[src/rtl/uart_msg_sequencer.sv]
// Wishbone master that programs the UART baud register once, then repeatedly sends
// a run-time-writable MSG_LEN-byte message with bounded retry, timeout and status polling.
module uart_msg_sequencer #(
  parameter int unsigned                 MSG_LEN        = 3,
  parameter logic [MSG_LEN*8-1:0]        MSG_INIT       = {8'h55, 8'h52, 8'h41},
  parameter logic [31:0]                 BAUD_WORD      = 32'h1d7dbf5a,
  parameter logic [31:0]                 PERIOD_CYCLES  = 32'd1000000,
  parameter logic [15:0]                 TIMEOUT_CYCLES = 16'd255,
  parameter int unsigned                 RETRY_MAX      = 3,
  parameter logic [15:0]                 POLL_MAX       = 16'd65535,
  localparam int unsigned                AW             = (MSG_LEN > 1) ? $clog2(MSG_LEN) : 1
) (
  input  logic          clk_i,
  input  logic          async_rst_i,
  input  logic          run_i,
  input  logic          clr_err_i,
  input  logic          msg_we_i,
  input  logic [AW-1:0] msg_addr_i,
  input  logic [7:0]    msg_dat_i,
  output logic [31:0]   addr_o,
  output logic [31:0]   dat_o,
  input  logic [31:0]   dat_i,
  output logic          we_o,
  output logic          cyc_o,
  output logic          stb_o,
  output logic [3:0]    sel_o,
  output logic          lock_o,
  input  logic          ack_i,
  input  logic          err_i,
  input  logic          rty_i,
  input  logic          tagn_i,
  output logic          tagn_o,
  output logic          busy_o,
  output logic          done_o,
  output logic          err_o,
  output logic [9:0]    out_led
);

  typedef enum logic [2:0] {
    S_IDLE,
    S_BAUD,
    S_TXBUF,
    S_START,
    S_POLL,
    S_CLR,
    S_DELAY,
    S_ERROR
  } state_t;

  localparam logic [AW-1:0] LAST_IDX = AW'(MSG_LEN - 1);

  state_t        r_state, w_state_next;
  logic          r_cyc, w_cyc_next;
  logic          r_we, w_we_next;
  logic [31:0]   r_addr, w_addr_next;
  logic [31:0]   r_dat, w_dat_next;
  logic [AW-1:0] r_idx, w_idx_next;
  logic [15:0]   r_tmo, w_tmo_next;
  logic [31:0]   r_rty, w_rty_next;
  logic [15:0]   r_poll, w_poll_next;
  logic [31:0]   r_dly, w_dly_next;
  logic          r_baud_done, w_baud_done_next;
  logic          r_err, w_err_next;
  logic          r_done, w_done_next;
  logic [9:0]    r_led, w_led_next;

  logic [7:0]    w_msg [MSG_LEN];
  logic [7:0]    w_tx_byte;
  logic [31:0]   w_req_addr;
  logic [31:0]   w_req_dat;
  logic          w_req_we;
  logic          w_go_error;
  logic          w_unused;

  assign w_unused = ^{tagn_i, dat_i[31:6], dat_i[4:0]};

  // Each message byte is its own register so it can carry a reset value.
  for (genvar gi = 0; gi < MSG_LEN; gi++) begin : g_msg
    logic [7:0] r_byte;
    always_ff @(posedge clk_i or negedge async_rst_i) begin
      if (!async_rst_i) begin
        r_byte <= MSG_INIT[gi*8 +: 8];
      end else if (msg_we_i && (msg_addr_i == AW'(gi))) begin
        r_byte <= msg_dat_i;
      end
    end
    assign w_msg[gi] = r_byte;
  end

  // A retried TX write must resend the byte captured on the first attempt.
  assign w_tx_byte = (r_rty == 32'd0) ? w_msg[r_idx] : r_led[7:0];

  always_comb begin
    w_req_addr = 32'h0;
    w_req_dat  = 32'h0;
    w_req_we   = 1'b1;
    case (r_state)
      S_BAUD:  begin w_req_addr = 32'h4; w_req_dat = BAUD_WORD; end
      S_TXBUF: begin w_req_addr = 32'h7; w_req_dat = {24'h0, w_tx_byte}; end
      S_START: begin w_req_addr = 32'h3; w_req_dat = 32'h80; end
      S_POLL:  begin w_req_addr = 32'h5; w_req_we = 1'b0; end
      S_CLR:   begin w_req_addr = 32'h5; end
      default: begin w_req_we = 1'b0; end
    endcase
  end

  always_comb begin
    w_state_next     = r_state;
    w_cyc_next       = r_cyc;
    w_we_next        = r_we;
    w_addr_next      = r_addr;
    w_dat_next       = r_dat;
    w_idx_next       = r_idx;
    w_tmo_next       = r_tmo;
    w_rty_next       = r_rty;
    w_poll_next      = r_poll;
    w_dly_next       = r_dly;
    w_baud_done_next = r_baud_done;
    w_err_next       = r_err;
    w_done_next      = 1'b0;
    w_led_next       = r_led;
    w_go_error       = 1'b0;

    case (r_state)
      S_IDLE: begin
        if (run_i) begin
          w_state_next = r_baud_done ? S_TXBUF : S_BAUD;
        end
      end
      S_DELAY: begin
        if (r_dly == PERIOD_CYCLES - 32'd1) begin
          w_dly_next   = 32'd0;
          w_state_next = run_i ? S_TXBUF : S_IDLE;
        end else begin
          w_dly_next = r_dly + 32'd1;
        end
      end
      S_ERROR: begin
        if (clr_err_i) begin
          w_idx_next   = '0;
          w_err_next   = 1'b0;
          w_state_next = S_IDLE;
        end
      end
      default: begin
        if (!r_cyc) begin
          w_cyc_next  = 1'b1;
          w_we_next   = w_req_we;
          w_addr_next = w_req_addr;
          w_dat_next  = w_req_dat;
          w_tmo_next  = 16'd0;
          if (r_state == S_TXBUF) begin
            w_led_next  = {2'b00, w_tx_byte};
            w_poll_next = 16'd0;
          end
        end else if (err_i) begin
          w_go_error = 1'b1;
        end else if (ack_i) begin
          w_cyc_next  = 1'b0;
          w_we_next   = 1'b0;
          w_addr_next = 32'h0;
          w_dat_next  = 32'h0;
          w_rty_next  = 32'd0;
          case (r_state)
            S_BAUD: begin
              w_baud_done_next = 1'b1;
              w_state_next     = S_TXBUF;
            end
            S_TXBUF: w_state_next = S_START;
            S_START: w_state_next = S_POLL;
            S_POLL: begin
              if (dat_i[5]) begin
                w_state_next = S_CLR;
              end else if (({1'b0, r_poll} + 17'd1) >= {1'b0, POLL_MAX}) begin
                w_go_error = 1'b1;
              end else begin
                w_poll_next = r_poll + 16'd1;
              end
            end
            S_CLR: begin
              if (r_idx != LAST_IDX) begin
                w_idx_next   = r_idx + AW'(1);
                w_state_next = S_TXBUF;
              end else begin
                w_done_next = 1'b1;
                w_idx_next  = '0;
                w_dly_next  = 32'd0;
                if (PERIOD_CYCLES == 32'd0) begin
                  w_state_next = run_i ? S_TXBUF : S_IDLE;
                end else begin
                  w_state_next = S_DELAY;
                end
              end
            end
            default: w_state_next = r_state;
          endcase
        end else if (rty_i) begin
          w_cyc_next  = 1'b0;
          w_we_next   = 1'b0;
          w_addr_next = 32'h0;
          w_dat_next  = 32'h0;
          if (r_rty == RETRY_MAX) begin
            w_go_error = 1'b1;
          end else begin
            w_rty_next = r_rty + 32'd1;
          end
        end else if (r_tmo == TIMEOUT_CYCLES) begin
          w_go_error = 1'b1;
        end else begin
          w_tmo_next = r_tmo + 16'd1;
        end
      end
    endcase

    // Any bus failure forces a fresh baud write on the next run.
    if (w_go_error) begin
      w_state_next     = S_ERROR;
      w_err_next       = 1'b1;
      w_cyc_next       = 1'b0;
      w_we_next        = 1'b0;
      w_addr_next      = 32'h0;
      w_dat_next       = 32'h0;
      w_rty_next       = 32'd0;
      w_baud_done_next = 1'b0;
    end
  end

  always_ff @(posedge clk_i or negedge async_rst_i) begin
    if (!async_rst_i) begin
      r_state <= S_IDLE;
    end else begin
      r_state <= w_state_next;
    end
  end

  always_ff @(posedge clk_i or negedge async_rst_i) begin
    if (!async_rst_i) begin
      r_cyc       <= 1'b0;
      r_we        <= 1'b0;
      r_addr      <= 32'h0;
      r_dat       <= 32'h0;
      r_idx       <= '0;
      r_tmo       <= 16'd0;
      r_rty       <= 32'd0;
      r_poll      <= 16'd0;
      r_dly       <= 32'd0;
      r_baud_done <= 1'b0;
      r_err       <= 1'b0;
      r_done      <= 1'b0;
      r_led       <= 10'd0;
    end else begin
      r_cyc       <= w_cyc_next;
      r_we        <= w_we_next;
      r_addr      <= w_addr_next;
      r_dat       <= w_dat_next;
      r_idx       <= w_idx_next;
      r_tmo       <= w_tmo_next;
      r_rty       <= w_rty_next;
      r_poll      <= w_poll_next;
      r_dly       <= w_dly_next;
      r_baud_done <= w_baud_done_next;
      r_err       <= w_err_next;
      r_done      <= w_done_next;
      r_led       <= w_led_next;
    end
  end

  assign cyc_o   = r_cyc;
  assign stb_o   = r_cyc;
  assign we_o    = r_we;
  assign addr_o  = r_addr;
  assign dat_o   = r_dat;
  assign sel_o   = 4'hF;
  assign lock_o  = 1'b0;
  assign tagn_o  = 1'b0;
  assign busy_o  = (r_state != S_IDLE) && (r_state != S_ERROR);
  assign done_o  = r_done;
  assign err_o   = r_err;
  assign out_led = r_led;

endmodule

[config.mk]
export PLATFORM = ihp-sg13g2
export DESIGN_NAME = uart_msg_sequencer
export DESIGN_NICKNAME = d
export VERILOG_FILES = /design/src/rtl/uart_msg_sequencer.sv
export SDC_FILE = /design/constraint.sdc
export NUM_CORES = 1
export LEC_CHECK = 0
export BUFFER_PORTS_ARGS = -buffer_cell sg13g2_buf_4
export CAP_MARGIN = 15
export CORE_ASPECT_RATIO = 0.6
export CORE_MARGIN = 20
export CORE_UTILIZATION = 50
export CTS_CLUSTER_DIAMETER = 120
export CTS_CLUSTER_SIZE = 6
export DETAILED_ROUTE_END_ITERATION = 10
export PLACE_DENSITY_LB_ADDON = 0.12
export SYNTH_ARGS = -nofsm -noshare
export SYNTH_HDL_FRONTEND = slang
export SYNTH_SLANG_ARGS = --single-unit
[constraint.sdc]
create_clock -name clk_i -period 1.57 [get_ports clk_i]
set_input_delay 0.2355 -clock clk_i [delete_from_list [all_inputs] [get_ports clk_i]]
set_output_delay 0.2355 -clock clk_i [all_outputs]
set_load 0.01 [all_outputs]
# [Word-level counts from Yosys, hierarchy flattened]
# Index checks and enable logic that the tools add are counted.
[classes] n_addsub=6 magnitude_cmp=2 eq_ne=36 n_mux=99 bitwise=5 reduce_logical=39
[ops] operator="32-bit two-way mux" n=22
[ops] operator="16-bit two-way mux" n=12
[ops] operator="29-bit one-hot mux with 3 select lines" n=1
[ops] operator="32-bit by 1-bit adder with 32-bit output (second input constant)" n=2
[ops] operator="32-bit one-hot mux with 2 select lines" n=1
[ops] operator="1-bit two-way mux" n=38
[ops] operator="16-bit by 1-bit adder with 16-bit output (second input constant)" n=2
[ops] operator="32-bit by 2-bit == test with 1-bit output (second input constant)" n=1
[ops] operator="32-bit by 20-bit == test with 1-bit output (second input constant)" n=1
[ops] operator="32-bit zero test" n=1
[ops] operator="3-bit two-way mux" n=9
[ops] operator="8-bit two-way mux" n=3
[ops] operator="2-bit nonzero test" n=12
[ops] operator="2-bit inequality test (second input constant)" n=9
[ops] operator="16-bit by 1-bit adder with 17-bit output (second input constant)" n=1
[ops] operator="17-bit by 16-bit greater-or-equal comparator with 1-bit output (second input constant)" n=1
[ops] operator="8-bit binary-select mux with 2-bit select" n=1
[ops] operator="16-bit by 8-bit == test with 1-bit output (second input constant)" n=1
[ops] operator="2-bit two-way mux" n=8
[ops] operator="3-bit inequality test (second input constant)" n=5
[ops] operator="3-bit one-hot mux with 5 select lines" n=1
[ops] operator="5-bit AND reduction" n=3
[ops] operator="3-bit == test (second input constant)" n=4
[ops] operator="2-bit by 1-bit inequality test with 1-bit output (second input constant)" n=6
[ops] operator="other kinds (29)" n=42
[word_totals] reg_bits=202 wordCells=204

# [Logic depth before layout (Yosys ltp)]
# Gate-level depths: netlist of the first run.
[logic_depth] word_depth=11 ltp_mapped=10 ltp_nobuf=7

# [Worst setup path before layout of the first run]
# No wires, ideal clock.
[synth_timing] kind="register to register" startpoint="register r_dly[0]" endpoint="register r_dly[30]" arrival_ns=1.343 path_slack_ns=0.106 stages_incl_launch_ff=11 path_cell_list="dfrbpq_1 -> buf_8 -> nand4_1 -> buf_2 -> or3_1 -> buf_2 -> nor4_2 -> nand4_1 -> buf_4 -> nor4_2 -> mux2_1"
[synth_between] elab_chain_cells=3 elab_cells_between_ends=4 cone_classes="1 x add/sub; 1 x eq/ne; 2 x mux"
[synth_rtl] element="start: declaration" line="61" text="logic [31:0] r_dly, w_dly_next;"
[synth_rtl] element="start signal: assignment" line="260" text="r_dly <= w_dly_next;"
[synth_rtl] element="32-bit by 1-bit adder with 32-bit output / 32-bit by 20-bit == test with 1-bit output (equally long branches)" line="135, 131"
[synth_rtl] element="32-bit two-way mux (*)" line="131" text="if (r_dly == PERIOD_CYCLES - 32'd1) begin"
[synth_rtl] element="32-bit one-hot mux with 2 select lines (*)" line="124" text="case (r_state)"
# Every way passes the cells marked *; elsewhere a longest branch is shown, timed or not.
# A chain may end at the register's enable or synchronous reset.

# [Final worst setup path of the first run]
[layout_timing] startpoint="register r_tmo[15]" endpoint="register r_rty[9]"
[layout_between] elab_chain_cells=9 elab_cells_between_ends=14 cone_classes="4 x eq/ne; 7 x mux; 3 x reduce/logical"
[layout_rtl] element="start: declaration" line="58" text="logic [15:0] r_tmo, w_tmo_next;"
[layout_rtl] element="start signal: assignment" line="257" text="r_tmo <= w_tmo_next;"
[layout_rtl] element="16-bit by 8-bit == test with 1-bit output (*)" line="207" text="end else if (r_tmo == TIMEOUT_CYCLES) begin"
[layout_rtl] element="1-bit two-way mux (*)" line="207"
[layout_rtl] element="1-bit two-way mux (*)" line="197" text="end else if (rty_i) begin"
[layout_rtl] element="1-bit two-way mux (*)" line="158" text="end else if (ack_i) begin"
[layout_rtl] element="1-bit two-way mux (*)" line="156" text="end else if (err_i) begin"
[layout_rtl] element="1-bit two-way mux (*)" line="146" text="if (!r_cyc) begin"
[layout_rtl] element="1-bit two-way mux (*)" line="124"
[layout_rtl] element="3-bit inequality test (no source line) (tied with other cells)"
[layout_rtl] element="5-bit AND reduction (no source line)"
[layout_rtl] element="end signal: assignment" line="258" text="r_rty <= w_rty_next;"
[layout_rtl] element="end: declaration" line="59" text="logic [31:0] r_rty, w_rty_next;"
# Marked as above.

==> flow_metrics.py, run 1 <==
metrics = {
    "timing": {
        "max_freq_mhz": 651,
        "slew_headroom_pct": 86.1,
        "drv_fanout": 1,
        "fin_crit_ns": 1.54,
        "skew_ns": 0.0137,
        "finalSetupViolations": 0,
        "totalNegativeSetupSlack_ns": 0,
        "rsz0062_at_grt": "yes",
        "min_period_over_period_pct": 97.8,
        "drv_slew": 0,
        "finalHoldViolCount": 0,
        "worst_slack_ns": 0.0342,
        "tightest_slew_ns": 0.350,
    },
    "floorplanning": {
        "die_w_um": 267,
        "start_util_pct": 51.5,
        "core_area_mm2": 0.0299,
        "nWellTaps": 0,
        "dieArea_mm2": 0.0469,
        "fp.dieH_um": 176,
        "ios": 137,
        "num_rows": 35,
    },
    "logic_synthesis": {
        "ys_seq_elements": 150,
        "synth_common_cells": "150 x dfrbpq_1, 98 x buf_1, 89 x nor2_1, 78 x nand2_1, 78 x o21ai_1",
        "syn_avg_cell_area_um2": 15.9,
        "synth_area_leader_cell": "dfrbpq_1",
        "synthCells": 968,
        "yosys_warnings": 1,
        "synth.top_cell.area_share_pct": 47.7,
        "ys.flop_type": "dfrbpq_1",
        "yosysSeqAreaShare_pct": 47.7,
        "syn_area_mm2": 0.0154,
        "synthTopCellsByArea": "dfrbpq_1 48%, mux2_1 5.2%, buf_1 4.6%",
        "synth.distinct_cells": 36,
        "synth.most_common_cell": "dfrbpq_1",
    },
    "global_routing": {
        "grt_pass1_vias": 7465,
        "grt_overflow": 0,
        "grt_max_degree": 17,
        "grt_pass1_wl_mm": 46.7,
        "antenna_found_initial": 0,
        "grt_usage_pct": 8.22,
    },
    "routing": {
        "wl_per_cell_um": 25.3,
        "drt_iter0_drc": 257,
        "wl_mm": 29.5,
        "vias_per_cell": 6.03,
        "antenna_left": 0,
        "drc": 0,
        "first_pass_iters": 4,
        "vias": 7023,
    },
    "placement": {
        "portBuffers": 60,
        "dp.final_hpwl_mm": 22.3,
        "gp_congestion": 0.549,
        "post-place-ws_ns": 0.0236,
    },
    "critical_path": {
        "worst_path_most_repeated_cell": "buf_1",
        "critPathKind": "reg -> reg",
        "crit_cells": 9,
        "cp_slowest_stage_delay_ns": 0.23,
        "reg2reg_setup_slack_ns": 0.03,
        "start_kind": "register",
        "worstPathArrival_ns": 1.79,
        "cp_num_buf_inv": 3,
        "reg2regPathDepth": 9,
        "path_max_fanout": 7,
        "critPathRequiredTime_ns": 1.82,
        "slowest_stage": "or4_1",
        "critPathCaptureType": "register",
        "reg2reg_to": "r_rty[9]",
        "worstReg2RegStart": "r_tmo[15]",
        "cp_top_family": "simple AND/OR/NAND/NOR gates",
        "crit_chain": "or4_1 -> buf_1 -> nor4_2 -> a21oi_2 -> buf_4 -> buf_1 -> nor3_1 -> xnor2_1 -> nor2_2",
    },
    "finish": {
        "fill_cells": 1511,
        "syn2layout_area_growth_pct": 21.2,
        "final_layout_size_suffix_gt1_share_pct": 16.3,
        "diodes": 0,
        "nets": 1208,
        "utilization_pct": 62.4,
    },
    "run_status": {
        "status": "complete, but fails checks",
        "violations": "max-fanout violations",
    },
    "power_and_ir_drop": {
        "power_switching_mw": 3.56,
        "power_mw": 14.4,
        "p_per_area_mw_per_mm2": 769,
        "power.leakage_nw": 832,
        "switching_share_pct": 24.8,
        "vdd_drop_max_mv": 21.1,
        "combPwrFrac_pct": 25.7,
        "power.internal_mw": 10.8,
        "p_seq_share_pct": 43.6,
        "p_clk_share_pct": 30.7,
    },
    "cts": {
        "cts_made_buffers": 49,
        "path_clk_slew_ns": 0.03,
        "clockRootBuffer": "buf_8",
        "htreeDepth": 5,
        "clk_latency_ns": 0.37,
        "clock_path_buffers": 3,
        "cts_tree": "done",
        "clock_sinks": 150,
    },
    "min_path": {
        "min_to": "g_msg[2].r_byte[4]",
        "min_path_cells": 2,
        "hp-start": "msg_dat_i[4]",
        "hold_path_class": "in -> reg",
    },
    "job": {
        "cap_viol_max_count": 0,
    },
}
[flip-flops by register name, summed over array words and instances (netlist names)]
register      cells
g_msg.r_byte     24
cyc_o             1
r_dly            32
done_o            1
r_idx             2
r_tmo            16
r_state           3
err_o             1
dat_o             9
addr_o            3
r_baud_done       1
r_poll           16
out_led           8
we_o              1
r_rty            32
[through the flow]
step	instances	hold slack, ns	cell area [µm²]
after floorplan	1010	0.262	15700
after detailed placement	1076	0.277	16600
after global routing	1165	0.0119	18700
final	1165	0.0301	18700
after CTS	1136	0.0156	18200
after global placement	1076	0.272	16600
[layout by cell type (no fill, tap or decap), types with 5 or more instances in the layout]
| cell type | count |
|---|---|
| dfrbpq_2 | 6 |
| inv_1 | 61 |
| nor3_1 | 27 |
| buf_16 | 18 |
| buf_4 | 66 |
| nor4_1 | 17 |
| nor3_2 | 5 |
| buf_1 | 139 |
| a221oi_1 | 5 |
| nand3_1 | 47 |
| or3_1 | 7 |
| xor2_1 | 20 |
| a22oi_1 | 12 |
| nand2_1 | 75 |
| nand4_1 | 34 |
| a21oi_1 | 30 |
| dfrbpq_1 | 144 |
| and3_1 | 6 |
| and2_1 | 17 |
| buf_2 | 14 |
| nor2b_1 | 13 |
| nand2b_1 | 9 |
| tielo | 40 |
| nor4_2 | 20 |
| nand3b_1 | 12 |
| xnor2_1 | 16 |
| or4_1 | 8 |
| a21o_1 | 22 |
| o21ai_1 | 78 |
| nor2_1 | 80 |
| mux2_1 | 44 |
| buf_8 | 42 |
| nor2_2 | 9 |
[what timing repair did]
item	in CTS	in global routing
setup buffers	0	29
setup endpoints to repair	0	57
endpoints found under the hold margin	1	0
hold buffers	1	0
gates resized for setup	0	47
[worst max-delay path by stage]
stage                   start         end
floorplan            r_dly[0]   r_dly[30]
global placement     r_rty[6]    r_rty[6]
detailed placement  r_rty[17]    r_rty[6]
CTS                  r_rty[5]  out_led[7]
global route        r_tmo[15]   r_rty[25]
finish              r_tmo[15]    r_rty[9]
[final cells by class]
cell class | instances | area (µm²) | share of cell area, %
repair buffers | 231 | 2410 | 12.9
tie cells | 44 | 319 | 1.71
inverters | 52 | 285 | 1.53
multi-input cells | 629 | 6740 | 36.1
clock buffers | 49 | 1500 | 8.06
clock inverters | 10 | 54.4 | 0.292
flip-flops and latches | 150 | 7360 | 39.4
[layer usage]
metal   part of all wire (%)  global-route usage, %  up-vias  routed length [µm]
Metal1                     -                      -     3736                   -
Metal2                    48                   17.8     3197               14100
Metal3                    51                   15.3       90               14900
Metal4                   1.5                      0        0                 455
Metal5                     0                      0        -                   0
[cells by family after synthesis]
group	after synthesis	share of synthesized area [%]
buffers and inverters	187	9.44
DFF	150	47.7
xor gates and xnor gates	36	3.39
AOI/OAI and AO/OA	151	9.79
muxes	44	5.18
and+or+nand+nor	398	24.4
other	2	0.0942
[power by group through the flow]
stage	logic [mW]	registers [mW]	clock network, mW
finish	3.69	6.27	4.41
CTS	3.39	6.26	4.45
detailed placement	3.37	6.30	0
global route	4.04	6.33	4.65
global placement	3.35	6.29	0
floorplan	2.15	6.25	0
Power figures use the tool's default switching activity.
==> inputs of run 2 (changes only) <==
==> constraint.sdc (replaced) <==
create_clock -name clk_i -period 1.48 [get_ports clk_i]
set_input_delay 0.222 -clock clk_i [delete_from_list [all_inputs] [get_ports clk_i]]
set_output_delay 0.222 -clock clk_i [all_outputs]
set_load 0.01 [all_outputs]
==> run 2 against run 1 <==
The flow still finishes with violations (max-fanout violations). Hold slack lost 0.0039 ns. First-iteration DRC count rose by 36%. Sequential share of layout area is 1.2 points lower. Final area up 3.1%. Clock power increased by 5.7%. Global-route usage is 0.22 points higher. Clock skew is essentially flat. Flip-flop and latch count unchanged. Maximum frequency up 4.2%. Sequential power up 5.7%. Cell count rose by 4.1%. Critical path depth is 1 higher. Largest cell class unchanged.
==> flow_metrics.py, run 2 (synthesis gave the netlist of run 1 again) <==
metrics = {
    "run_status": {
        "status": "complete, but fails checks",
        "violations": "max-fanout violations",
    },
    "placement": {
        "gp_congestion": 0.547,
        "dp_cells": 1120,
        "portBuffers": 60,
        "dp.final_hpwl_mm": 22.6,
        "place_area_mm2": 0.0170,
        "post-place-ws_ns": -0.0627,
    },
    "floorplanning": {
        "ios": 137,
        "nWellTaps": 0,
        "num_rows": 35,
        "fp.dieH_um": 176,
        "start_util_pct": 51.5,
        "dieArea_mm2": 0.0469,
        "die_w_um": 267,
        "core_area_mm2": 0.0299,
    },
    "critical_path": {
        "critPathRequiredTime_ns": 1.73,
        "crit_chain": "buf_2 -> nor3_2 -> nand3b_1 -> buf_4 -> buf_1 -> buf_1 -> or3_1 -> nor3_1 -> xnor2_1 -> nor2_1",
        "reg2reg_setup_slack_ns": 0.006,
        "cp_top_family": "simple AND/OR/NAND/NOR gates",
        "worst_path_most_repeated_cell": "buf_1",
        "path_max_fanout": 6,
        "reg2reg_to": "r_rty[9]",
        "start_kind": "register",
        "reg2regPathDepth": 10,
        "worstPathArrival_ns": 1.72,
        "cp_slowest_stage_delay_ns": 0.20,
        "critPathCaptureType": "register",
        "worstReg2RegStart": "r_state[1]",
        "cp_num_buf_inv": 4,
        "slowest_stage": "or3_1",
        "critPathKind": "reg -> reg",
    },
    "timing": {
        "worst_slack_ns": 0.00638,
        "skew_ns": 0.0133,
        "min_period_over_period_pct": 99.6,
        "slew_headroom_pct": 84.4,
        "max_freq_mhz": 679,
        "finalSetupViolations": 0,
        "drv_slew": 0,
        "tightest_slew_ns": 0.392,
        "drv_fanout": 1,
        "finalHoldViolCount": 0,
        "rsz0062_at_grt": "yes",
        "totalNegativeSetupSlack_ns": 0,
        "fin_crit_ns": 1.47,
    },
    "routing": {
        "drc": 0,
        "vias": 7276,
        "vias_per_cell": 6.00,
        "wl_per_cell_um": 25.0,
        "wl_mm": 30.3,
        "first_pass_iters": 5,
        "drt_iter0_drc": 350,
        "antenna_left": 0,
    },
    "finish": {
        "final_layout_size_suffix_gt1_share_pct": 19.1,
        "syn2layout_area_growth_pct": 24.9,
        "diodes": 0,
        "final_cells": 1213,
        "mostFrequentLayoutCells": "159 x buf_1, 142 x dfrbpq_1, 78 x o21ai_1",
        "finalInstanceArea_mm2": 0.0193,
        "fill_cells": 1495,
        "nets": 1256,
        "reg.largest.list": "r_dly x32, r_rty x32, g_msg.r_byte x24",
        "layout_commonest_cell": "buf_1",
    },
    "cts": {
        "clock_path_buffers": 3,
        "cts_made_buffers": 49,
        "path_clk_slew_ns": 0.03,
        "clock_sinks": 150,
        "cts_tree": "done",
        "clockRootBuffer": "buf_8",
        "htreeDepth": 5,
        "clk_latency_ns": 0.37,
    },
    "power_and_ir_drop": {
        "power.leakage_nw": 800,
        "power_switching_mw": 3.85,
        "p_per_area_mw_per_mm2": 804,
        "power.internal_mw": 11.6,
        "power_mw": 15.5,
        "p_clk_share_pct": 30.1,
        "vdd_drop_max_mv": 18.1,
        "p_seq_share_pct": 42.8,
        "combPwrFrac_pct": 27.0,
        "switching_share_pct": 24.9,
    },
    "min_path": {
        "hold_path_class": "in -> reg",
        "min_to": "g_msg[0].r_byte[0]",
        "hp-start": "msg_dat_i[0]",
        "min_path_cells": 2,
    },
    "global_routing": {
        "grt_pass1_wl_mm": 47.9,
        "grt_pass1_vias": 7503,
        "grt_usage_pct": 8.44,
        "antenna_found_initial": 0,
        "grt_overflow": 0,
        "grt_max_degree": 17,
    },
    "job": {
        "cap_viol_max_count": 0,
    },
}
## run 2: changes by cell type in the layout (fill, tap and decap cells not counted), moves of 3 or more
cell    change
nor2_2      +5
buf_1      +20
nor4_2      +7
nor4_1      -7
nor2_1      -5
buf_4       +3
buf_2      +21
## run 2: routing by layer
| metal | vias up | GRT usage (%) | wire, µm |
|---|---|---|---|
| Metal3 | 98 | 15.2 | 14800 |
| Metal2 | 3348 | 18.9 | 15100 |
| Metal5 | - | 0 | 9 |
| Metal1 | 3828 | - | - |
| Metal4 | 2 | 0 | 412 |
## run 2: worst max-delay path by stage
stage               cells past startpoint  startpoint  slack (ns)        end
CTS                                     9    r_rty[2]      0.0003  r_rty[29]
floorplan                              10    r_dly[0]        0.02  r_dly[30]
global route                            8    r_tmo[8]       -0.07  r_rty[23]
global placement                        8    r_rty[4]       -0.02   r_rty[6]
finish                                 10  r_state[1]       0.006   r_rty[9]
detailed placement                      8    r_rty[4]       -0.06  r_rty[29]
## run 2: area by class of cell
| cell class | instances | area [µm²] | share of cell area (%) |
|---|---|---|---|
| multi-input cells | 629 | 6830 | 35.5 |
| clock inverters | 10 | 54.4 | 0.283 |
| clock buffers | 49 | 1500 | 7.81 |
| inverters | 52 | 285 | 1.48 |
| flip-flops and latches | 150 | 7360 | 38.2 |
| tie cells | 44 | 319 | 1.66 |
| repair buffers | 279 | 2890 | 15.0 |
## run 2: timing repair
item,4_1_cts,5_1_grt
gates cloned,0,0
hold buffers,3,0
pin swaps,1,48
endpoints found under the hold margin,4,0
setup buffers,3,28
gates resized for setup,4,64
endpoints found under the setup margin,32,86
## run 2: stage by stage
stage	hold slack (ns)	util (%)
after floorplan	0.262	-
after global routing	-0.00239	64.4
after detailed placement	0.277	56.8
after CTS	0.000540	62.3
after global placement	0.274	56.8
final	0.0262	64.4
## run 2: power by group through the flow
stage / Sequential (mW) / Clock, mW / Combinational, mW
after global placement: 6.66 / 0 / 3.70
after global routing: 6.69 / 4.91 / 4.53
final: 6.63 / 4.66 / 4.18
after detailed placement: 6.67 / 0 / 3.76
after CTS: 6.63 / 4.71 / 3.79
after floorplan: 6.63 / 0 / 2.28
## run 2: worst reg2reg max path, delay by kind of cell, from the launching register on
kind | cells | stage delay [ns]
buffers and inverters | 4 | 0.46
flip-flops | 1 | 0.19
XOR/XNOR | 1 | 0.13
AND/OR/NAND/NOR | 5 | 0.59
